==> src/rtl/fp_acc_stream.sv <==
// Sequential FP32 accumulator: sums N_TERMS products through an align/add/normalise
// datapath (one term per 4 clocks), emits the sum as a one-cycle pulse, then self-clears.
module fp_acc_stream #(
  parameter int unsigned N_TERMS = 784
) (
  input  logic        clk,
  input  logic        rst_n,
  input  logic        clr,
  input  logic        in_vld,
  input  logic [31:0] in_data,
  output logic        in_rdy,
  output logic        out_vld,
  output logic [31:0] out_data,
  output logic        busy
);

  localparam int unsigned CNT_W = $clog2(N_TERMS + 1);
  localparam int unsigned MAN_W = 25;

  localparam logic [1:0] S_IDLE  = 2'd0;
  localparam logic [1:0] S_ALIGN = 2'd1;
  localparam logic [1:0] S_ADD   = 2'd2;
  localparam logic [1:0] S_NORM  = 2'd3;

  logic [1:0]       state, state_nxt;
  logic [31:0]      acc, op_a, op_b;
  logic [CNT_W-1:0] cnt;
  logic             accept;

  logic [MAN_W-1:0] big_m_q, sml_m_q, mag_q;
  logic [7:0]       big_e_q, mag_e_q;
  logic             big_s_q, sub_q, mag_s_q;
  logic             spc_q, spc2_q;
  logic [31:0]      spc_val_q, spc2_val_q;

  assign in_rdy = (state == S_IDLE) && !clr;
  assign accept = in_vld && in_rdy;
  assign busy   = (state != S_IDLE) || (cnt != '0);

  always_ff @(posedge clk or negedge rst_n) begin
    if (!rst_n) state <= S_IDLE;
    else        state <= state_nxt;
  end

  always_comb begin
    state_nxt = state;
    if (clr) begin
      state_nxt = S_IDLE;
    end else begin
      case (state)
        S_IDLE:  if (accept) state_nxt = S_ALIGN;
        S_ALIGN: state_nxt = S_ADD;
        S_ADD:   state_nxt = S_NORM;
        S_NORM:  state_nxt = S_IDLE;
        default: state_nxt = S_IDLE;
      endcase
    end
  end

  // ALIGN: flush denormals, order by magnitude, align the smaller mantissa, resolve specials
  logic [7:0]       a_e, b_e, big_e, sml_e, shift_amt;
  logic [22:0]      a_m, b_m, big_m, sml_m;
  logic             a_nan, b_nan, a_inf, b_inf, big_s, sml_s;
  logic [MAN_W-1:0] sml_full, sml_aligned;
  logic             spc_nxt;
  logic [31:0]      spc_val_nxt;

  always_comb begin
    a_e   = op_a[30:23];
    b_e   = op_b[30:23];
    a_m   = (a_e == 8'h00) ? 23'h0 : op_a[22:0];
    b_m   = (b_e == 8'h00) ? 23'h0 : op_b[22:0];
    a_nan = (a_e == 8'hFF) && (a_m != 23'h0);
    b_nan = (b_e == 8'hFF) && (b_m != 23'h0);
    a_inf = (a_e == 8'hFF) && (a_m == 23'h0);
    b_inf = (b_e == 8'hFF) && (b_m == 23'h0);
    if ({a_e, a_m} >= {b_e, b_m}) begin
      big_e = a_e; big_m = a_m; big_s = op_a[31];
      sml_e = b_e; sml_m = b_m; sml_s = op_b[31];
    end else begin
      big_e = b_e; big_m = b_m; big_s = op_b[31];
      sml_e = a_e; sml_m = a_m; sml_s = op_a[31];
    end
    shift_amt   = big_e - sml_e;
    sml_full    = {1'b0, sml_e != 8'h00, sml_m};
    sml_aligned = (shift_amt >= 8'd25) ? '0 : (sml_full >> shift_amt);
    spc_nxt     = 1'b0;
    spc_val_nxt = 32'h0;
    if (a_nan || b_nan || (a_inf && b_inf && (op_a[31] != op_b[31]))) begin
      spc_nxt     = 1'b1;
      spc_val_nxt = 32'h7FFF_FFFF;
    end else if (a_inf) begin
      spc_nxt     = 1'b1;
      spc_val_nxt = {op_a[31], 8'hFF, 23'h0};
    end else if (b_inf) begin
      spc_nxt     = 1'b1;
      spc_val_nxt = {op_b[31], 8'hFF, 23'h0};
    end
  end

  // NORM: carry shift or leading-zero shift, then overflow/underflow clamps
  logic [4:0]        lz;
  logic signed [9:0] exp_adj;
  logic [22:0]       norm_man;
  logic [31:0]       res;

  always_comb begin
    lz = 5'd0;
    for (int i = 0; i < 24; i++) begin
      if (mag_q[i]) lz = 5'(23 - i);
    end
    exp_adj  = 10'sd0;
    norm_man = 23'h0;
    res      = 32'h0;
    if (spc2_q) begin
      res = spc2_val_q;
    end else if (mag_q != '0) begin
      if (mag_q[MAN_W-1]) begin
        exp_adj  = $signed({2'b00, mag_e_q}) + 10'sd1;
        norm_man = 23'(mag_q >> 1);
      end else begin
        exp_adj  = $signed({2'b00, mag_e_q}) - $signed({5'b00000, lz});
        norm_man = 23'(mag_q << lz);
      end
      if (exp_adj >= 10'sd255)   res = {mag_s_q, 8'hFF, 23'h0};
      else if (exp_adj <= 10'sd0) res = 32'h0;
      else                        res = {mag_s_q, exp_adj[7:0], norm_man};
    end
  end

  always_ff @(posedge clk or negedge rst_n) begin
    if (!rst_n) begin
      acc        <= 32'h0;
      cnt        <= '0;
      op_a       <= 32'h0;
      op_b       <= 32'h0;
      out_vld    <= 1'b0;
      out_data   <= 32'h0;
      big_m_q    <= '0;
      sml_m_q    <= '0;
      big_e_q    <= 8'h0;
      big_s_q    <= 1'b0;
      sub_q      <= 1'b0;
      spc_q      <= 1'b0;
      spc_val_q  <= 32'h0;
      mag_q      <= '0;
      mag_e_q    <= 8'h0;
      mag_s_q    <= 1'b0;
      spc2_q     <= 1'b0;
      spc2_val_q <= 32'h0;
    end else if (clr) begin
      acc     <= 32'h0;
      cnt     <= '0;
      out_vld <= 1'b0;
    end else begin
      out_vld <= 1'b0;
      case (state)
        S_IDLE: begin
          if (accept) begin
            op_a <= acc;
            op_b <= in_data;
            cnt  <= cnt + CNT_W'(1);
          end
        end
        S_ALIGN: begin
          big_m_q   <= {1'b0, big_e != 8'h00, big_m};
          sml_m_q   <= sml_aligned;
          big_e_q   <= big_e;
          big_s_q   <= big_s;
          sub_q     <= big_s != sml_s;
          spc_q     <= spc_nxt;
          spc_val_q <= spc_val_nxt;
        end
        S_ADD: begin
          mag_q      <= sub_q ? (big_m_q - sml_m_q) : (big_m_q + sml_m_q);
          mag_e_q    <= big_e_q;
          mag_s_q    <= big_s_q;
          spc2_q     <= spc_q;
          spc2_val_q <= spc_val_q;
        end
        default: begin
          if (cnt == CNT_W'(N_TERMS)) begin
            out_data <= res;
            out_vld  <= 1'b1;
            acc      <= 32'h0;
            cnt      <= '0;
          end else begin
            acc <= res;
          end
        end
      endcase
    end
  end

endmodule
==> config.mk <==
export PLATFORM = ihp-sg13g2
export DESIGN_NAME = fp_acc_stream
export DESIGN_NICKNAME = d
export VERILOG_FILES = /design/src/rtl/fp_acc_stream.sv
export SDC_FILE = /design/constraint.sdc
export NUM_CORES = 1
export LEC_CHECK = 0
export ABC_CLOCK_PERIOD_IN_PS = 2600
export BUFFER_PORTS_ARGS = -buffer_cell sg13g2_buf_4
export CORE_MARGIN = 25
export CORE_UTILIZATION = 40
export DETAILED_ROUTE_END_ITERATION = 7
export PLACE_DENSITY = 0.58
export SYNTH_ARGS = -nofsm -noshare
export SYNTH_HDL_FRONTEND = slang
export SYNTH_SLANG_ARGS = --single-unit
==> constraint.sdc <==
create_clock -name clk -period 2.6 [get_ports clk]
set_input_delay 0.13 -clock clk [delete_from_list [all_inputs] [get_ports clk]]
set_output_delay 0.13 -clock clk [all_outputs]
set_load 0.02 [all_outputs]
==> ihp-sg13g2_excerpts/config.mk <==
# From ihp-sg13g2/config.mk (excerpt)
# The design's config.mk overrides what is set with ?=.
export DONT_USE_CELLS += \
sg13g2_lgcp_1 \
sg13g2_sighold \
sg13g2_slgcp_1 \
sg13g2_dfrbp_2
export IO_PLACER_V ?= Metal2
export IO_PLACER_H ?= Metal3
export CORE_MARGIN ?= 17.5
export PLACE_DENSITY ?= 0.65
export MIN_ROUTING_LAYER    ?= Metal2
export MAX_ROUTING_LAYER    ?= Metal5
==> ihp-sg13g2_excerpts/tech.lef <==
# From ihp-sg13g2/lef/sg13g2_tech.lef (excerpt)
LAYER Metal1
  TYPE ROUTING ;
  DIRECTION HORIZONTAL ;
  PITCH 0.42 ;
  WIDTH 0.16 ;
END Metal1
LAYER Metal2
  TYPE ROUTING ;
  DIRECTION VERTICAL ;
  PITCH 0.48 ;
  WIDTH 0.20 ;
END Metal2
LAYER Metal3
  TYPE ROUTING ;
  DIRECTION HORIZONTAL ;
  PITCH 0.42 ;
  WIDTH 0.20 ;
END Metal3
LAYER Metal4
  TYPE ROUTING ;
  DIRECTION VERTICAL ;
  PITCH 0.48 ;
  WIDTH 0.20 ;
END Metal4
LAYER Metal5
  TYPE ROUTING ;
  DIRECTION HORIZONTAL ;
  PITCH 0.42 ;
  WIDTH 0.20 ;
END Metal5
# From ihp-sg13g2/lef/sg13g2_stdcell.lef (excerpt)
SITE CoreSite
  CLASS CORE ;
  SIZE 0.48 BY 3.78 ;
END CoreSite
==> ihp-sg13g2_excerpts/setRC.tcl <==
# From ihp-sg13g2/setRC.tcl (excerpt)
# Resistance in kohm and capacitance in pF, per um of wire. Final timing uses extracted values instead.
set_layer_rc -layer Metal2 -resistance 2.53519E-03 -capacitance 1.69121E-04
set_layer_rc -layer Metal3 -resistance 1.54329E-03 -capacitance 1.82832E-04
set_layer_rc -layer Metal4 -resistance 6.31424E-04 -capacitance 1.66454E-04
set_layer_rc -layer Metal5 -resistance 6.84051E-04 -capacitance 8.57431E-05
set_wire_rc -signal -resistance 2.07259E-03 -capacitance 1.73072E-04
set_wire_rc -clock -resistance 2.48603E-03 -capacitance 1.44812E-04
==> ihp-sg13g2_excerpts/cells.lib <==
/* An excerpt, not the whole library; the values are those that the flow read. Cells: for some kinds
   of gate, the type with the most total area after synthesis of run 1. Some cells of the worst
   setup path after layout of run 1 are included. Some of that path's arcs have their delay table,
   in full. Of an arc's conditions, only those that set its delay on the path are kept. Everything
   else is left out. */
/* ihp-sg13g2/lib/sg13g2_stdcell_typ_1p20V_25C.lib */
library (sg13g2_stdcell_typ_1p20V_25C) {
  delay_model : table_lookup;
  capacitive_load_unit (1,pf);
  leakage_power_unit : "1pW";
  time_unit : "1ns";
  voltage_unit : "1V";
  input_threshold_pct_fall : 50;
  input_threshold_pct_rise : 50;
  nom_temperature : 25;
  nom_voltage : 1.2;
  output_threshold_pct_fall : 50;
  output_threshold_pct_rise : 50;
  slew_lower_threshold_pct_fall : 20;
  slew_lower_threshold_pct_rise : 20;
  slew_upper_threshold_pct_fall : 80;
  slew_upper_threshold_pct_rise : 80;
  operating_conditions (sg13g2_stdcell_typ_1p20V_25C) {
    process : 1;
    temperature : 25;
    voltage : 1.2;
  }
  lu_table_template (TIMING_DELAY_7x7ds1) {
    variable_1 : input_net_transition;
    variable_2 : total_output_net_capacitance;
  }
  cell (sg13g2_dfrbpq_1) {
    area : 48.9888;
    cell_leakage_power : 510.516;
    pin (Q) {
      direction : "output";
      function : "IQ";
      max_capacitance : 0.3;
    }
    pin (CLK) {
      direction : "input";
      capacitance : 0.00276968;
      rise_capacitance : 0.00296935;
      fall_capacitance : 0.00253673;
    }
    pin (D) {
      direction : "input";
      capacitance : 0.00141962;
      rise_capacitance : 0.00140953;
      fall_capacitance : 0.00142972;
    }
    pin (RESET_B) {
      direction : "input";
      capacitance : 0.00508666;
      rise_capacitance : 0.00509659;
      fall_capacitance : 0.00507838;
    }
    ff (IQ,IQN) {
      clear : "RESET_B'";
      clocked_on : "CLK";
      next_state : "D";
    }
  }
  cell (sg13g2_mux2_1) {
    area : 18.144;
    cell_leakage_power : 246.339;
    pin (X) {
      direction : "output";
      function : "(!S*A0)+(S*A1)";
      max_capacitance : 0.3;
    }
    pin (A0) {
      direction : "input";
      capacitance : 0.00278055;
      rise_capacitance : 0.00282301;
      fall_capacitance : 0.00273808;
    }
    pin (A1) {
      direction : "input";
      capacitance : 0.00288461;
      rise_capacitance : 0.0029269;
      fall_capacitance : 0.00284232;
    }
    pin (S) {
      direction : "input";
      capacitance : 0.00505031;
      rise_capacitance : 0.00509659;
      fall_capacitance : 0.00500403;
    }
  }
  cell (sg13g2_nand2_1) {
    area : 7.2576;
    cell_leakage_power : 81.2456;
    pin (Y) {
      direction : "output";
      function : "!(A*B)";
      max_capacitance : 0.3;
    }
    pin (A) {
      direction : "input";
      capacitance : 0.00288593;
      rise_capacitance : 0.00292764;
      fall_capacitance : 0.00284422;
    }
    pin (B) {
      direction : "input";
      capacitance : 0.00297812;
      rise_capacitance : 0.00309603;
      fall_capacitance : 0.0028602;
    }
  }
  cell (sg13g2_nand2b_1) {
    area : 9.072;
    pin (Y) {
      direction : "output";
      function : "!(!A_N*B)";
      max_capacitance : 0.3;
      timing () {
        related_pin : "A_N";
        timing_sense : positive_unate;
        timing_type : combinational;
        cell_rise (TIMING_DELAY_7x7ds1) {
          index_1 ("0.0186, 0.0966, 0.174, 0.3294, 0.6408, 1.263, 2.5074");
          index_2 ("0.001, 0.0234, 0.039, 0.0648, 0.108, 0.18, 0.3");
          values ( \
            "0.0520899, 0.117563, 0.161084, 0.23316, 0.35317, 0.5536, 0.887144", \
            "0.0854411, 0.151485, 0.195193, 0.267197, 0.387421, 0.587662, 0.921631", \
            "0.106475, 0.173123, 0.216762, 0.288729, 0.409, 0.609352, 0.943071", \
            "0.136113, 0.205001, 0.248552, 0.320037, 0.440378, 0.640785, 0.97438", \
            "0.176159, 0.251246, 0.294552, 0.365985, 0.48575, 0.68581, 1.01954", \
            "0.230913, 0.318409, 0.361631, 0.432675, 0.552261, 0.75204, 1.08467", \
            "0.301708, 0.409804, 0.456663, 0.529058, 0.649462, 0.848381, 1.18183" \
          );
        }
      }
    }
    pin (A_N) {
      direction : "input";
      capacitance : 0.00224218;
      rise_capacitance : 0.0022721;
      fall_capacitance : 0.00221226;
    }
    pin (B) {
      direction : "input";
      capacitance : 0.00302537;
      rise_capacitance : 0.00314371;
      fall_capacitance : 0.00290704;
    }
  }
  cell (sg13g2_nor4_1) {
    area : 10.8864;
    pin (Y) {
      direction : "output";
      function : "!(A+B+C+D)";
      max_capacitance : 0.3;
      timing () {
        related_pin : "B";
        timing_sense : negative_unate;
        timing_type : combinational;
        cell_rise (TIMING_DELAY_7x7ds1) {
          index_1 ("0.0186, 0.0966, 0.174, 0.3294, 0.6408, 1.263, 2.5074");
          index_2 ("0.001, 0.0234, 0.039, 0.0648, 0.108, 0.18, 0.3");
          values ( \
            "0.110973, 0.377816, 0.561058, 0.863887, 1.37066, 2.21586, 3.62286", \
            "0.136035, 0.404107, 0.587948, 0.891238, 1.39861, 2.24406, 3.65119", \
            "0.152795, 0.425111, 0.609337, 0.912966, 1.42021, 2.26533, 3.6744", \
            "0.176436, 0.465207, 0.650311, 0.954239, 1.46609, 2.30749, 3.71512", \
            "0.20601, 0.536736, 0.730395, 1.03846, 1.54689, 2.39279, 3.80151", \
            "0.242056, 0.649116, 0.865109, 1.19216, 1.71385, 2.56176, 3.97013", \
            "0.303205, 0.820733, 1.07775, 1.44935, 2.01475, 2.89457, 4.31428" \
          );
        }
      }
    }
    pin (A) {
      direction : "input";
      capacitance : 0.00298675;
      rise_capacitance : 0.0029524;
      fall_capacitance : 0.00302109;
    }
    pin (B) {
      direction : "input";
      capacitance : 0.003003;
      rise_capacitance : 0.00299387;
      fall_capacitance : 0.00301212;
    }
    pin (C) {
      direction : "input";
      capacitance : 0.00297233;
      rise_capacitance : 0.00298617;
      fall_capacitance : 0.00295848;
    }
    pin (D) {
      direction : "input";
      capacitance : 0.00283259;
      rise_capacitance : 0.00292446;
      fall_capacitance : 0.00274073;
    }
  }
  cell (sg13g2_o21ai_1) {
    area : 9.072;
    cell_leakage_power : 126.64;
    pin (Y) {
      direction : "output";
      function : "!((A1+A2)*B1)";
      max_capacitance : 0.3;
      timing () {
        related_pin : "B1";
        timing_sense : negative_unate;
        timing_type : combinational;
        when : "(!A1 * A2)";
        cell_fall (TIMING_DELAY_7x7ds1) {
          index_1 ("0.0186, 0.0966, 0.174, 0.3294, 0.6408, 1.263, 2.5074");
          index_2 ("0.001, 0.0234, 0.039, 0.0648, 0.108, 0.18, 0.3");
          values ( \
            "0.0305325, 0.125421, 0.189685, 0.295857, 0.473533, 0.769475, 1.2627", \
            "0.0513187, 0.164905, 0.230136, 0.336448, 0.514298, 0.81075, 1.30396", \
            "0.0623565, 0.198658, 0.268314, 0.376429, 0.554242, 0.850408, 1.34397", \
            "0.0764785, 0.250706, 0.332275, 0.450627, 0.633447, 0.929889, 1.42266", \
            "0.0946925, 0.325776, 0.429484, 0.57201, 0.778373, 1.08925, 1.58432", \
            "0.116567, 0.429012, 0.565673, 0.750947, 1.00547, 1.36629, 1.89842", \
            "0.139551, 0.558188, 0.747135, 0.995308, 1.33004, 1.78661, 2.42144" \
          );
        }
      }
    }
    pin (A1) {
      direction : "input";
      capacitance : 0.00337155;
      rise_capacitance : 0.00346418;
      fall_capacitance : 0.00327892;
    }
    pin (A2) {
      direction : "input";
      capacitance : 0.0033406;
      rise_capacitance : 0.00352754;
      fall_capacitance : 0.00315366;
    }
    pin (B1) {
      direction : "input";
      capacitance : 0.00320963;
      rise_capacitance : 0.00329962;
      fall_capacitance : 0.00311964;
    }
  }
}
# Word level (Yosys, flattened, before mapping)
# Cells that the tools add are included.
[totals]
register_bits = 300
latch_bits = 0
ramBits = 0
mem_bits_ro = 0
output_inout_bits = 35
word_cells = 137
n_memories = 0
[classes]
add_sub_neg = 6
multipliers = 0
n_div = 0
n_lt_le_gt_ge = 4
n_eq_ne = 11
shifts = 2
mux = 61
bitwise = 2
n_reduce_logical = 32
[ops]
columns = ["operator", "n"]
rows = [
  ["$mux W32", 10],
  ["$mux W5", 24],
  ["$mux W23", 5],
  ["$mux W10", 6],
  ["$mux W25", 2],
  ["$logic_not A23 Y1", 2],
  ["$reduce_bool A23 Y1", 2],
  ["$ge A31 B31 Y1", 1],
  ["$add A24 B25 Y25", 1],
  ["$reduce_bool A25 Y1", 1],
  ["$shl A25 B5 Y23", 1],
  ["$shr A24 B8 Y25", 1],
  ["$sub A24 B25 Y25", 1],
  ["$pmux W10 S2", 1],
  ["$eq A8 B8 Y1 const B", 2],
  ["$logic_not A8 Y1", 2],
  ["$mux W8", 2],
  ["$reduce_bool A8 Y1", 2],
  ["$add A10 B1 Y10 const B", 1],
  ["$eq A10 B10 Y1 const B", 1],
  ["$ge A10 B9 Y1 const B", 1],
  ["$le A10 B1 Y1 const B", 1],
  ["$reduce_bool A10 Y1", 1],
  ["$add A8 B1 Y9 const B", 1],
  ["22 further kinds", 46],
]

# Longest topological paths before layout
# Gate-level depths: netlist of run 1.
[logic_depth]
word_depth = 36
depth_mapped = 24
depth_no_buf = 15

# Least setup slack after synthesis of run 1
# Ideal clock, no wire load.
[synth_timing]
path_type = "register to register"
start = "register op_b[28]"
end = "register sml_m_q[4]"
t_arrival_ns = 2.592
t_required_ns = 2.473
setup_slack_ns = -0.119
path_stages_with_launch = 25
n_path_buf = 9
cell_sequence = "dfrbpq_1 -> buf_16 -> or4_1 -> buf_4 -> or4_1 -> buf_8 -> buf_16 -> a221oi_1 -> o21ai_1 -> o21ai_1 -> nand3_1 -> and3_1 -> o21ai_1 -> buf_8 -> o21ai_1 -> buf_2 -> a21oi_1 -> buf_4 -> nor2_1 -> buf_4 -> buf_8 -> nand3_1 -> nand4_1 -> mux4_1 -> o21ai_1"
[synth_between]
elab_chain_len = 7
[synth_rtl]
columns = ["item", "line_no", "text"]
rows = [
  ["start: declaration", "26", "logic [31:0] acc, op_a, op_b;"],
  ["start signal: assignment", "161", "op_b <= in_data;"],
  ["$logic_not A8 Y1", "72", "b_m = (b_e == 8'h00) ? 23'h0 : op_b[22:0];"],
  ["$mux W23", "72", ""],
  ["$ge A31 B31 Y1", "77", "if ({a_e, a_m} >= {b_e, b_m}) begin"],
  ["$mux W8", "77", ""],
  ["$sub A8 B8 Y8 / $reduce_bool A8 Y1 (equally long branches)", "84, 85", ""],
  ["$shr A24 B8 Y25 / $ge A8 B5 Y1 (equally long branches)", "86", "sml_aligned = (shift_amt >= 8'd25) ? '0 : (sml_full >> shift_amt);"],
  ["$mux W25 *", "86", ""],
  ["end signal: assignment", "167", "sml_m_q <= sml_aligned;"],
  ["end: declaration", "30", "logic [MAN_W-1:0] big_m_q, sml_m_q, mag_q;"],
]
# Every way passes the cells marked *; elsewhere a longest branch is shown, timed or not.
# A chain may end at the register's enable or synchronous reset.

# Worst setup path after layout of run 1
[layout_timing]
start = "register op_a[30]"
end = "register sml_m_q[13]"
[layout_between]
elab_chain_len = 7
[layout_rtl]
columns = ["item", "line_no", "text"]
rows = [
  ["start: declaration", "26", ""],
  ["start signal: assignment", "135", "op_a <= 32'h0;"],
  ["start signal: assignment", "160", "op_a <= acc;"],
  ["$logic_not A8 Y1", "71", "a_m = (a_e == 8'h00) ? 23'h0 : op_a[22:0];"],
  ["$mux W23", "71", ""],
  ["$ge A31 B31 Y1", "77", ""],
  ["$mux W8", "77", ""],
  ["$sub A8 B8 Y8 / $reduce_bool A8 Y1 (equally long branches)", "84, 85", ""],
  ["$shr A24 B8 Y25 / $ge A8 B5 Y1 (equally long branches)", "86", ""],
  ["$mux W25 *", "86", ""],
]
# Marks and branches as above.

# Cells and area after synthesis of run 1, for the excerpt's cell types
[synth_cell_usage]
columns = ["cell_type", "n", "area_um2"]
rows = [
  ["dfrbpq_1", 239, 11708.3],
  ["o21ai_1", 310, 2812.3],
  ["mux2_1", 126, 2286.1],
  ["nand2_1", 285, 2068.4],
  ["nand2b_1", 57, 517.1],
  ["nor4_1", 41, 446.3],
  ["other types (33)", 1376, 14406.4],
  ["all cells", 2434, 34245.1],
]

# Worst setup path after layout of run 1, arc by arc
# Loads are pin plus wire capacitance. Wire resistance can move a delay away from a plain table lookup.
[layout_launch]
path_type = "register to register"
launch_clock_arrival_ns = 0.2552
[layout_path_arcs]
columns = ["cell_type", "arc", "edge_in_out", "input_wire_delay_ns", "in_slew_ns", "fanout", "load_pF", "arc_delay_ns"]
rows = [
  ["dfrbpq_1", "CLK->Q", "rise->fall", 0.0000, 0.0227, 5, 0.0303, 0.2261],
  ["nor2b_1", "B_N->Y", "fall->fall", 0.0006, 0.0984, 1, 0.0105, 0.1162],
  ["nor4_1", "B->Y", "fall->rise", 0.0002, 0.0541, 2, 0.0160, 0.3009],
  ["nand3_1", "B->Y", "rise->fall", 0.0002, 0.3134, 2, 0.0154, 0.2365],
  ["a221oi_1", "C1->Y", "fall->rise", 0.0004, 0.1816, 1, 0.0057, 0.1493],
  ["o21ai_1", "B1->Y", "rise->fall", 0.0000, 0.1378, 1, 0.0040, 0.0739],
  ["a221oi_1", "C1->Y", "fall->rise", 0.0000, 0.0548, 2, 0.0073, 0.1212],
  ["nand2_1", "A->Y", "rise->fall", 0.0000, 0.1560, 1, 0.0038, 0.0787],
  ["o21ai_1", "A1->Y", "fall->rise", 0.0000, 0.0566, 1, 0.0149, 0.1791],
  ["buf_8", "A->X", "rise->rise", 0.0002, 0.1764, 6, 0.0294, 0.1303],
  ["o21ai_1", "A2->Y", "rise->fall", 0.0006, 0.0346, 1, 0.0039, 0.0567],
  ["a221oi_1", "A1->Y", "fall->rise", 0.0000, 0.0455, 2, 0.0118, 0.2134],
  ["a21o_2", "A1->X", "rise->rise", 0.0002, 0.2090, 4, 0.0255, 0.2029],
  ["buf_1", "A->X", "rise->rise", 0.0005, 0.0705, 2, 0.0074, 0.0906],
  ["and2_1", "B->X", "rise->rise", 0.0000, 0.0402, 2, 0.0138, 0.1187],
  ["nand4_1", "B->Y", "rise->fall", 0.0002, 0.0668, 2, 0.0114, 0.1717],
  ["a221oi_1", "C1->Y", "fall->rise", 0.0001, 0.2368, 1, 0.0133, 0.2281],
  ["nand2b_1", "A_N->Y", "rise->rise", 0.0003, 0.2250, 1, 0.0018, 0.1187],
]
[layout_path_end]
t_arrival_ns = 3.0717
t_required_ns = 2.7432
setup_slack_ns = -0.3285

==> results_tabular.tex, run 1 <==
\begin{tabular}{lr}
\hline
Metric & Value \\
\hline
\multicolumn{2}{l}{\textbf{Critical path}} \\
Worst Path Required & 2.74 ns \\
Type of element capturing the critical path & register \\
Slowest stage cell, crit path & sg13g2\_nor4\_1 \\
CP bufs+invs & 2 \\
Crit. path cell count & 17 \\
Critical Setup Path Class & reg2reg \\
Cell type group with the largest total delay on the critical path & compound AO/OA/AOI/OAI gates \\
Startpoint class of the critical path & register \\
Crit-path max FO & 6 \\
Arrival time of data at the critical path endpoint & between 3 and 4 ns \\
Crit-path max cell delay & 0.30 ns \\
Cell Chain, Critical Path & nor2b\_1 > nor4\_1 > nand3\_1 > a221oi\_1 > o21ai\_1 > a221oi\_1 > nand2\_1 > o21ai\_1 > buf\_8 > o21ai\_1 > a221oi\_1 > a21o\_2 > buf\_1 > and2\_1 > nand4\_1 > a221oi\_1 > nand2b\_1 \\
Cell depth of the worst flop-to-flop path & 17 \\
Cell repeated most along the worst path & sg13g2\_a221oi\_1 \\
\multicolumn{2}{l}{\textbf{Drt}} \\
1st-pass router iterations & 5 \\
Detail Route Antenna Nets & 0 \\
WL final & approximately 89000 um \\
Routed via count divided by cell count & between 6 and 7 \\
DRC violation count after routing & 0 \\
Routed wire length per instance & approximately 31 um \\
Total number of vias & roughly 19000 \\
Initial DRC Count & roughly 1300 \\
\multicolumn{2}{l}{\textbf{Pwr}} \\
Pwr per Cell Area & approximately 540 nW/um\^{}2 \\
P\_int & 13.4 mW \\
Part of the total power dissipated in combinational logic & 54.1\% \\
Reported leakage power & 3040 nW \\
Net switching power figure & 8.20 mW \\
Switching Share & $\sim$38\% \\
Peak supply drop & between 10 and 15 mV \\
Clk pwr share & between 10\% and 20\% \\
Share of total power in sequential cells & 29.9\% \\
\multicolumn{2}{l}{\textbf{Placed design}} \\
Hpwl dp & 72900 um \\
Total placed cells including tap cells & roughly 2700 \\
Placed instance area & approximately 37000 sq um \\
Worst slack at placement & -0.282 ns \\
Global placer's final weighted congestion & about 0.55 \\
PortBufs & 70 \\
\multicolumn{2}{l}{\textbf{Worst hold path}} \\
Worst hold path stage count & 3 \\
Class of the most critical hold timing path & in2reg \\
\multicolumn{2}{l}{\textbf{Timing}} \\
Accumulated negative setup slack & -6.55 ns \\
Setup Viol. Count Final & 32 \\
Transition time of the tightest slew-check pin & between 0.5 and 0.6 ns \\
Worst-case headroom to the max-slew limit & 78.2\% \\
Hold WS & about 0.036 ns \\
Min Clock Period, post-route & 2.93 ns \\
Maximum clock frequency & between 300 and 400 MHz \\
Max-fanout violation count & 0 \\
Fraction of the cycle the final worst path needs & 113\% \\
Clock Skews & between 0.007 and 0.008 ns \\
Final number of hold-violating endpoints & 0 \\
Fin worst setup slack & -0.329 ns \\
Unrepaired setup endpoints after global routing & true \\
Count of final max-slew check failures & 0 \\
\multicolumn{2}{l}{\textbf{Die}} \\
Area of the placeable core & about 85000 sq um \\
Ports & approximately 70 \\
Initial Util & 40.3\% \\
Die area & about 120000 sq um \\
Num rows & 77 \\
Tapcell Cnt & 0 \\
Chip Width & about 340 um \\
Floorplan die height & 343 um \\
\multicolumn{2}{l}{\textbf{Clock tree}} \\
Clock latency reported for the late side of the worst-skew pair & between 0.2 and 0.3 ns \\
CTS root buf & sg13g2\_buf\_16 \\
TritonCTS Sinks & approximately 240 \\
TritonCTS clock tree & done \\
Depth of the CTS H-tree & 3 \\
CTS Buf Count & 39 \\
Clock slew at reported path FFs & 0.03 ns \\
Maximum clock insertion buffer count & 3 \\
\multicolumn{2}{l}{\textbf{Synth}} \\
Sequential cell area fraction in the yosys report & between 30\% and 40\% \\
Summed instance area of the synthesized netlist & between 30000 and 40000 sq um \\
Number of storage elements in the synthesis netlist & about 240 \\
Area fraction in compound gates after synthesis & about 18\% \\
Post-synthesis mux area share & about a tenth \\
Count of synthesis-stage warnings from yosys & 1 \\
Number of distinct standard cells referenced by the synthesized netlist & 39 \\
Fraction of synthesized cell area in xor and xnor cells & 3.52\% \\
Synthesized net count & approximately 2500 \\
Top\_reg\_cell synth & sg13g2\_dfrbpq\_1 \\
Number of instances in the synthesized netlist & between 2000 and 2500 \\
Simple-Gate Fraction of Synth Area & between 20\% and 30\% \\
Mean area per synthesized cell & between 10 and 15 sq um \\
Combinational family with the most area after synthesis & simple AND/OR/NAND/NOR gates \\
\multicolumn{2}{l}{\textbf{Global route}} \\
Aggregate global routing overflow & 0 \\
Number of antenna violations at the first check in global routing & 0 \\
Total routing resource utilization after global routing & 9.58\% \\
Number of global-route vias before repair & 18582 \\
First-pass GRT wire length & 132000 um \\
Pin count of the biggest net entering global routing & 9 \\
\multicolumn{2}{l}{\textbf{Finish}} \\
Cell area after layout & approximately 40000 sq um \\
Final net count & $\sim$2900 \\
Proportion of layout cells with a drive suffix above 1 & roughly 13\% \\
Number of cells in the finished layout apart from fillers & $\sim$2800 \\
Antenna diode instance count & 0 \\
Area Growth Syn to Fin & 16.9\% \\
\multicolumn{2}{l}{\textbf{Outcome}} \\
Violated checks & negative setup slack \\
Result of the run & finished with violations \\
\multicolumn{2}{l}{\textbf{Job}} \\
Maximum Capacitance Violations & 0 \\
\hline
\end{tabular}
## cell usage in the layout, fill, tap and decap left out, types with 12 or more instances in the layout
master           count
sg13g2_a221oi_1     44
sg13g2_nor2_2       12
sg13g2_and2_1       59
sg13g2_or2_1        25
sg13g2_buf_8        32
sg13g2_mux2_1      124
sg13g2_nor4_1       32
sg13g2_nand4_1      56
sg13g2_xor2_1       16
sg13g2_or4_1        13
sg13g2_and3_1       14
sg13g2_a21o_1       46
sg13g2_dfrbpq_1    234
sg13g2_nor3_2       13
sg13g2_inv_1        87
sg13g2_nor2b_1      32
sg13g2_a22oi_1      46
sg13g2_nand2_1     282
sg13g2_nand3_1      94
sg13g2_nor2_1      157
sg13g2_buf_4        92
sg13g2_buf_16       48
sg13g2_nor4_2       16
sg13g2_xnor2_1      67
sg13g2_nand2b_1     57
sg13g2_mux4_1       33
sg13g2_nor3_1       39
sg13g2_buf_1       437
sg13g2_a21oi_2      24
sg13g2_a21oi_1     131
sg13g2_buf_2       101
sg13g2_o21ai_1     310
## cell usage after synthesis (33+ instances only)
| library cell | count | area, sq um |
|---|---|---|
| sg13g2_and2_1 | 60 | 544 |
| sg13g2_a21oi_1 | 151 | 1370 |
| sg13g2_buf_2 | 67 | 608 |
| sg13g2_o21ai_1 | 310 | 2810 |
| sg13g2_nand3_1 | 94 | 853 |
| sg13g2_a21o_1 | 47 | 597 |
| sg13g2_a221oi_1 | 44 | 639 |
| sg13g2_nand4_1 | 56 | 610 |
| sg13g2_nor3_1 | 49 | 445 |
| sg13g2_nand2b_1 | 57 | 517 |
| sg13g2_nor4_1 | 41 | 446 |
| sg13g2_buf_1 | 209 | 1520 |
| sg13g2_nand2_1 | 285 | 2070 |
| sg13g2_dfrbpq_1 | 239 | 11700 |
| sg13g2_inv_1 | 86 | 468 |
| sg13g2_a22oi_1 | 46 | 499 |
| sg13g2_mux4_1 | 33 | 1260 |
| sg13g2_xnor2_1 | 67 | 973 |
| sg13g2_mux2_1 | 126 | 2290 |
| sg13g2_nor2_1 | 167 | 1210 |
## power by group through the flow
stage	combinational (mW)	sequential [mW]	clock [mW]
global placement	10.6	6.45	0
CTS	10.9	6.44	3.48
finish	11.7	6.45	3.47
global route	12.6	6.52	3.61
floorplan	7.86	6.06	0
detailed placement	10.7	6.47	0
## timing repair
action,4_1_cts,5_1_grt
hold buffers,11,0
resized for setup,30,102
setup buffers,16,39
endpoints found under the hold margin,11,0
cloned,0,0
pin swaps,21,120
setup endpoints to repair,70,120
## final cells by class
cell class                      count  area, sq um
Multi-Input combinational cell   1782        19300
Timing Repair Buffer              680         6680
Inverter                           87          475
Clock buffer                       41         1860
Fill cell                        5136        44900
Clock inverter                      1         5.44
Sequential cell                   239        11700
## worst paths after layout
| kind | start | endpoint | slack [ns] |
|---|---|---|---|
| min | in_data[14] | op_b[14] | 0.04 |
| min in group asynchronous | rst_n | sml_m_q[16] | 0.31 |
| min reg2reg | spc_val_q[30] | spc_val_q[30] | 0.29 |
| max | op_a[30] | sml_m_q[13] | -0.33 |
| max reg2reg | op_a[30] | sml_m_q[13] | -0.33 |
| max in group asynchronous | rst_n | mag_q[19] | 1.59 |
## worst reg2reg max path: stages (launching register included)
cell and delay [ns]:
sg13g2_dfrbpq_1 0.23, sg13g2_nor2b_1 0.12, sg13g2_nor4_1 0.30, sg13g2_nand3_1 0.24, sg13g2_a221oi_1 0.15, sg13g2_o21ai_1 0.07
sg13g2_a221oi_1 0.12, sg13g2_nand2_1 0.08, sg13g2_o21ai_1 0.18, sg13g2_buf_8 0.13, sg13g2_o21ai_1 0.06, sg13g2_a221oi_1 0.21
sg13g2_a21o_2 0.20, sg13g2_buf_1 0.09, sg13g2_and2_1 0.12, sg13g2_nand4_1 0.17, sg13g2_a221oi_1 0.23, sg13g2_nand2b_1 0.12
## kinds of logic after synthesis
family          after synthesis
simple gates                935
flops                       239
xor+xnor                     83
buf+inv                     413
compound gates              604
mux                         160
## registers in the layout, summed over array words and instances (netlist names), 8 cells and up
signal,flops
out_data,32
mag_q,25
op_b,32
op_a,32
acc,32
mag_e_q,8
big_m_q,24
cnt,10
big_e_q,8
sml_m_q,24
## per-stage QoR
stage,util (%),power [mW]
5_1_grt,47.1,22.8
6_report,47.1,21.6
3_3_place_gp,43.3,17.0
3_5_place_dp,43.3,17.2
4_1_cts,46.0,20.8
2_1_floorplan,-,13.9
## layer usage
metal | wire (um) | up-vias | global-route usage, %
Metal5 | 188 | - | 0.0175
Metal4 | 4970 | 18 | 0.607
Metal3 | 38800 | 656 | 15.1
Metal2 | 44800 | 8848 | 23.4
Metal1 | - | 9427 | -
Note: power is estimated with default switching activity, not from simulation.
==> inputs of run 2 (changes only) <==
Settings changed: CORE_UTILIZATION 40 to 58, PLACE_DENSITY 0.58 to 0.8.
==> results_tabular.tex, run 2 (same netlist as run 1, synthesis figures left out) <==
\begin{tabular}{lr}
\hline
Metric & Value \\
\hline
\multicolumn{2}{l}{\textbf{Outcome}} \\
Result of the run & finished with violations \\
Violated checks & negative setup slack \\
\multicolumn{2}{l}{\textbf{Placed design}} \\
Hpwl dp & 67700 um (-7.1\%) \\
Total placed cells including tap cells & 2677 (-1.9\%) \\
Worst slack at placement & -0.212 ns (+0.0702 ns) \\
Global placer's final weighted congestion & 0.599 (+9.1\%) \\
PortBufs & 70 (unchanged) \\
\multicolumn{2}{l}{\textbf{Die}} \\
Ports & 71 (unchanged) \\
Tapcell Cnt & 0 (unchanged) \\
Initial Util & 59.3\% (+19 points) \\
Chip Width & 293 um (-14\%) \\
Die area & 85800 sq um (-27\%) \\
Num rows & 63 (-18\%) \\
Floorplan die height & 293 um (-14\%) \\
Area of the placeable core & 57700 sq um (-32\%) \\
\multicolumn{2}{l}{\textbf{Finish}} \\
Layout filler cell count & 2572 (-50\%) \\
Most frequent cells in the layout & sg13g2\_buf\_1, sg13g2\_o21ai\_1, sg13g2\_nand2\_1 \\
Number of cells in the finished layout apart from fillers & 2816 (-0.49\%) \\
Most frequent standard cell in the layout excluding fill and tap cells & sg13g2\_buf\_1 \\
Final net count & 2851 (-0.49\%) \\
Proportion of layout cells with a drive suffix above 1 & 12.9\% (about the same) \\
Area Growth Syn to Fin & 17.0\% (about the same) \\
Post-route core utilization & 69.4\% (+22 points) \\
Antenna diode instance count & 0 (unchanged) \\
\multicolumn{2}{l}{\textbf{Drt}} \\
Initial DRC Count & 2150 (+61\%) \\
WL final & 89000 um (+0.31\%) \\
DRC violation count after routing & 0 (unchanged) \\
Detail Route Antenna Nets & 0 (unchanged) \\
1st-pass router iterations & 5 (unchanged) \\
Total number of vias & 20622 (+8.8\%) \\
Routed via count divided by cell count & 7.32 (+9.4\%) \\
Routed wire length per instance & 31.6 um (+0.81\%) \\
\multicolumn{2}{l}{\textbf{Critical path}} \\
Startpoint class of the critical path & register \\
Crit-path max cell delay & 0.23 ns (-0.07 ns) \\
Arrival time of data at the critical path endpoint & 3.06 ns (about the same) \\
R2r endpoint & sml\_m\_q[9] \\
Type of element capturing the critical path & register \\
Slowest stage cell, crit path & sg13g2\_or4\_1 \\
Critical Setup Path Class & reg2reg \\
Reg2Reg Setup Slack & -0.31 ns (+0.02 ns) \\
Origin of the critical flop-to-flop path & op\_b[25] \\
Cell depth of the worst flop-to-flop path & 19 (+2) \\
Worst Path Required & 2.75 ns (about the same) \\
Crit-path max FO & 8 (+2) \\
Cell repeated most along the worst path & sg13g2\_o21ai\_1 \\
Cell Chain, Critical Path & or4\_1 > or4\_1 > buf\_4 > a221oi\_1 > o21ai\_1 > o21ai\_1 > nand3\_1 > and3\_1 > o21ai\_1 > buf\_8 > buf\_2 > nor4\_2 > or3\_2 > nand4\_1 > nand4\_1 > a221oi\_1 > buf\_2 > a22oi\_1 > o21ai\_1 \\
\multicolumn{2}{l}{\textbf{Clock tree}} \\
Maximum clock insertion buffer count & 3 (unchanged) \\
Depth of the CTS H-tree & 3 (unchanged) \\
CTS root buf & sg13g2\_buf\_8 \\
CTS Buf Count & 39 (unchanged) \\
Clock slew at reported path FFs & 0.02 ns (about the same) \\
TritonCTS clock tree & done \\
Clock latency reported for the late side of the worst-skew pair & 0.30 ns (+0.04 ns) \\
TritonCTS Sinks & 239 (unchanged) \\
\multicolumn{2}{l}{\textbf{Pwr}} \\
Peak supply drop & 12.7 mV (+21\%) \\
Reported leakage power & 1430 nW (-53\%) \\
Pwr per Cell Area & 527 nW/um\^{}2 (-2.4\%) \\
Power Total & 21.1 mW (-2.3\%) \\
\multicolumn{2}{l}{\textbf{Timing}} \\
Fin worst setup slack & -0.306 ns (+0.0228 ns) \\
Final number of hold-violating endpoints & 0 (unchanged) \\
Min Clock Period, post-route & 2.91 ns (-0.0228 ns) \\
Clock Skews & 0.0213 ns (+0.0134 ns) \\
Unrepaired setup endpoints after global routing & true \\
Maximum clock frequency & 344 MHz (+0.78\%) \\
Setup Viol. Count Final & 31 (-3.1\%) \\
Count of final max-slew check failures & 0 (unchanged) \\
Fraction of the cycle the final worst path needs & 112\% (-0.88 points) \\
Max-fanout violation count & 0 (unchanged) \\
Hold WS & 0.0331 ns (-0.00304 ns) \\
Transition time of the tightest slew-check pin & 0.627 ns (+0.0796 ns) \\
Worst-case headroom to the max-slew limit & 75.0\% (-3.2 points) \\
\multicolumn{2}{l}{\textbf{Global route}} \\
Aggregate global routing overflow & 0 (unchanged) \\
Number of antenna violations at the first check in global routing & 0 (unchanged) \\
Number of global-route vias before repair & 18617 (+0.19\%) \\
First-pass GRT wire length & 129000 um (-2.7\%) \\
Global routing usage on Metal3 & 18.5\% (+3.4 points) \\
Metal4 Usage GRT & 1.55\% (+0.94 points) \\
Global-route layer with the greatest usage & Metal2 \\
Pin count of the biggest net entering global routing & 9 (unchanged) \\
Global-route Metal2 utilization & 31.9\% (+8.4 points) \\
Total routing resource utilization after global routing & 12.6\% (+3.0 points) \\
\multicolumn{2}{l}{\textbf{Worst hold path}} \\
Class of the most critical hold timing path & in2reg \\
Worst hold path stage count & 2 (-1) \\
Hold Startpoint & in\_data[23] \\
Endpoint of the worst hold path & op\_b[23] \\
\multicolumn{2}{l}{\textbf{Job}} \\
Maximum Capacitance Violations & 0 (unchanged) \\
\hline
\end{tabular}
run 2: repair_timing:
item / 4_1_cts / 5_1_grt
resized for setup: 50 / 144
hold buffers: 13 / 12
setup buffers: 26 / 48
endpoints found under the hold margin: 13 / 12
pin swaps: 29 / 105
endpoints found under the setup margin: 68 / 115
cloned: 0 / 0
run 2: cell type report:
cell class              count  area (sq um)  share of cell area, %
flip-flops and latches    239         11700                   29.3
repair buffers            666          6820                   17.0
inverters                  87           477                   1.19
clock inverters             1          5.44                 0.0136
clock buffers              41          1660                   4.15
multi-input cells        1782         19400                   48.4
run 2: report_power, final:
group | switching [mW] | internal [mW]
clock | 1.13 | 2.04
combinational | 6.50 | 4.95
sequential | 0.557 | 5.92
total | 8.19 | 12.9
run 2: how the worst max path moves through the flow:
stage	slack (ns)	cells after the start	start	endpoint
global route	-0.47	19	op_b[25]	sml_m_q[14]
CTS	-0.19	22	op_b[25]	sml_m_q[16]
floorplan	-0.05	21	op_b[28]	sml_m_q[5]
finish	-0.31	19	op_b[25]	sml_m_q[9]
detailed placement	-0.21	21	op_b[25]	sml_m_q[14]
global placement	-0.15	17	op_a[25]	sml_m_q[12]
run 2: through the flow:
step,setup TNS (ns),area (sq um)
floorplan,-0.206,34300
global placement,-2.17,36200
detailed placement,-4.70,36200
CTS,-3.45,38600
global route,-16.16,40100
finish,-6.28,40100
run 2: worst max-delay path, delay by kind of cell, from the launching register on:
family,cells,cell delay [ns]
DFF,1,0.18
buffers and inverters,4,0.50
and+or+nand+nor,8,1.20
AOI/OAI and AO/OA,7,0.89
run 2: layer usage:
| metal | share of wire, % | wire length, um | vias up |
|---|---|---|---|
| Metal5 | 0.59 | 524 | - |
| Metal4 | 12 | 10900 | 88 |
| Metal3 | 40 | 35700 | 1571 |
| Metal2 | 47 | 41900 | 9549 |
| Metal1 | - | - | 9414 |
==> inputs of run 3 (changes only) <==
Settings changed: ABC_CLOCK_PERIOD_IN_PS 2600 to 3000, CORE_UTILIZATION 58 to 40, PLACE_DENSITY 0.8 to 0.56, SKIP_LAST_GASP set to 1.
Clock period 2.6 ns to 3 ns, I/O delays scaled along.
==> results_tabular.tex, run 3 (same netlist as run 1, synthesis figures left out) <==
\begin{tabular}{lr}
\hline
Metric & Value \\
\hline
\multicolumn{2}{l}{\textbf{Outcome}} \\
Result of the run & finished, final reports clean \\
\multicolumn{2}{l}{\textbf{Finish}} \\
Antenna diode instance count & 0 (unchanged) \\
Area Growth Syn to Fin & 9.47\% \\
Final net count & 2646 (-7.2\%) \\
Proportion of layout cells with a drive suffix above 1 & 9.88\% (-3.0 points) \\
Most frequent cells in the layout & sg13g2\_o21ai\_1, sg13g2\_buf\_1, sg13g2\_nand2\_1 \\
Post-route core utilization & 44.1\% (-25 points) \\
\multicolumn{2}{l}{\textbf{Timing}} \\
Worst-case headroom to the max-slew limit & 75.1\% (about the same) \\
Min Clock Period, post-route & 2.95 ns (+0.0438 ns) \\
Setup Viol. Count Final & 0 (-100\%) \\
Count of final max-slew check failures & 0 (unchanged) \\
Max-fanout violation count & 0 (unchanged) \\
Unrepaired setup endpoints after global routing & true \\
Accumulated negative setup slack & 0 ns (+6.28 ns) \\
Transition time of the tightest slew-check pin & 0.625 ns (-0.00180 ns) \\
Maximum clock frequency & 339 MHz (-1.5\%) \\
Fraction of the cycle the final worst path needs & 98.3\% (-13 points) \\
Clock Skews & 0.0114 ns (-0.00995 ns) \\
Final number of hold-violating endpoints & 0 (unchanged) \\
\multicolumn{2}{l}{\textbf{Placed design}} \\
Hpwl dp & 71000 um (+4.9\%) \\
Global placer's final weighted congestion & 0.535 (-11\%) \\
PortBufs & 70 (unchanged) \\
\multicolumn{2}{l}{\textbf{Die}} \\
Area of the placeable core & 84900 sq um (+47\%) \\
Num rows & 77 (+22\%) \\
Initial Util & 40.3\% (-19 points) \\
Floorplan die height & 343 um (+17\%) \\
Tapcell Cnt & 0 (unchanged) \\
Chip Width & 343 um (+17\%) \\
Ports & 71 (unchanged) \\
Die area & 117000 sq um (+37\%) \\
\multicolumn{2}{l}{\textbf{Clock tree}} \\
CTS root buf & sg13g2\_buf\_16 \\
Clock slew at reported path FFs & 0.02 ns (about the same) \\
TritonCTS clock tree & done \\
Maximum clock insertion buffer count & 3 (unchanged) \\
Clock latency reported for the late side of the worst-skew pair & 0.27 ns (-0.03 ns) \\
Depth of the CTS H-tree & 3 (unchanged) \\
CTS Buf Count & 39 (unchanged) \\
TritonCTS Sinks & 239 (unchanged) \\
\multicolumn{2}{l}{\textbf{Critical path}} \\
Critical Setup Path Class & reg2reg \\
CP bufs+invs & 4 (unchanged) \\
Type of element capturing the critical path & register \\
Crit-path max cell delay & 0.32 ns (+0.09 ns) \\
Arrival time of data at the critical path endpoint & 3.08 ns (+0.02 ns) \\
Cell type group with the largest total delay on the critical path & compound AO/OA/AOI/OAI gates \\
R2r endpoint & sml\_m\_q[9] \\
Crit. path cell count & 19 (unchanged) \\
Cell Chain, Critical Path & or4\_1 > or4\_1 > buf\_8 > a221oi\_1 > o21ai\_1 > o21ai\_1 > nand3\_1 > and3\_1 > o21ai\_1 > buf\_8 > o21ai\_1 > a221oi\_1 > buf\_2 > a21o\_2 > nand4\_1 > a221oi\_1 > buf\_2 > a22oi\_1 > o21ai\_1 \\
Startpoint class of the critical path & register \\
Cell repeated most along the worst path & sg13g2\_o21ai\_1 \\
Reg2Reg Setup Slack & 0.05 ns (+0.36 ns) \\
Slowest stage cell, crit path & sg13g2\_or4\_1 \\
Origin of the critical flop-to-flop path & op\_b[29] \\
Crit-path max FO & 7 (-1) \\
Worst Path Required & 3.13 ns (+0.38 ns) \\
Cell depth of the worst flop-to-flop path & 19 (unchanged) \\
\multicolumn{2}{l}{\textbf{Drt}} \\
1st-pass router iterations & 5 (unchanged) \\
Top metal layer carrying routed signals & Metal5 \\
WL final & 87000 um (-2.3\%) \\
Routed via count divided by cell count & 7.10 (-3.1\%) \\
DRC violation count after routing & 0 (unchanged) \\
Detail Route Antenna Nets & 0 (unchanged) \\
Initial DRC Count & 1362 (-37\%) \\
Metal4 WL post-DR & 5570 um (-49\%) \\
Total number of vias & 18536 (-10\%) \\
Wire length the detailed router placed on Metal2 & 43000 um (+2.5\%) \\
Routed wire length per instance & 33.3 um (+5.4\%) \\
Detail Route Metal3 WL & 38400 um (+7.6\%) \\
\multicolumn{2}{l}{\textbf{Global route}} \\
First-pass GRT wire length & 129000 um (-0.11\%) \\
Total routing resource utilization after global routing & 9.37\% (-3.2 points) \\
Number of antenna violations at the first check in global routing & 0 (unchanged) \\
Pin count of the biggest net entering global routing & 9 (unchanged) \\
Number of global-route vias before repair & 17857 (-4.1\%) \\
Aggregate global routing overflow & 0 (unchanged) \\
\multicolumn{2}{l}{\textbf{Pwr}} \\
Reported leakage power & 3160 nW (+120\%) \\
Pwr per Cell Area & 466 nW/um\^{}2 (-12\%) \\
Peak supply drop & 11.1 mV (-13\%) \\
\multicolumn{2}{l}{\textbf{Worst hold path}} \\
Hold Startpoint & in\_data[26] \\
Class of the most critical hold timing path & in2reg \\
Endpoint of the worst hold path & op\_b[26] \\
Worst hold path stage count & 3 (+1) \\
\multicolumn{2}{l}{\textbf{Job}} \\
Maximum Capacitance Violations & 0 (unchanged) \\
\hline
\end{tabular}
[run 3: cell count changes in the layout (fill, tap and decap cells not counted), sizes merged]
cell,change
buf,-181
dlygate4sd3,-24
[run 3: through the flow]
step	cell area, sq um	std cells	setup slack [ns]	hold WS, ns	total power [mW]
floorplan	34200	2434	0.281	0.246	12.0
global placement	34900	2528	0.0258	0.280	14.0
detailed placement	34900	2528	0.0163	0.282	14.1
CTS	36800	2571	0.000473	0.00191	17.1
global route	37500	2611	-0.144	0.00530	18.4
finish	37500	2611	0.0504	0.0482	17.5
[run 3: how the worst max path moves through the flow]
stage             start    endpoint  slack, ns
6_report       op_b[29]  sml_m_q[9]       0.05
5_1_grt        op_b[29]  sml_m_q[1]      -0.14
4_1_cts        op_b[25]  sml_m_q[0]     0.0005
3_5_place_dp   op_b[25]  sml_m_q[0]       0.02
3_3_place_gp   op_a[23]  sml_m_q[5]       0.03
2_1_floorplan  op_b[28]  sml_m_q[4]       0.28
[run 3: timing repair]
item	4_1_cts	5_1_grt
gates resized for setup	0	85
hold buffers	1	0
endpoints found under the hold margin	1	0
endpoints found under the setup margin	0	91
setup buffers	0	40
[run 3: power breakdown]
group          total, mW  internal, mW  switching, mW
clock               2.99          1.99           1.00
sequential          5.65          5.13          0.526
combinational       8.82          3.63           5.19
total               17.5          10.7           6.72
[run 3: routing by layer]
layer | GRT usage, % | up-vias
Metal3 | 14.9 | 759
Metal5 | 0.0146 | -
Metal1 | - | 8994
Metal4 | 0.643 | 14
Metal2 | 22.8 | 8769
[run 3: worst reg2reg max path, stage by stage, from the launching register on]
cell	delay, ns
sg13g2_dfrbpq_1	0.17
sg13g2_or4_1	0.21
sg13g2_or4_1	0.32
sg13g2_buf_8	0.13
sg13g2_a221oi_1	0.14
sg13g2_o21ai_1	0.09
sg13g2_o21ai_1	0.09
sg13g2_nand3_1	0.13
sg13g2_and3_1	0.12
sg13g2_o21ai_1	0.14
sg13g2_buf_8	0.13
sg13g2_o21ai_1	0.07
sg13g2_a221oi_1	0.17
sg13g2_buf_2	0.13
sg13g2_a21o_2	0.13
sg13g2_nand4_1	0.15
sg13g2_a221oi_1	0.15
sg13g2_buf_2	0.14
sg13g2_a22oi_1	0.11
sg13g2_o21ai_1	0.11
[run 3: cell type report]
class                           count  area (sq um)
Multi-Input combinational cell   1782         19200
Clock inverter                      1          5.44
Sequential cell                   239         11700
Inverter                           87           475
Clock buffer                       41          1860
Timing Repair Buffer              461          4250
Fill cell                        5239         47500
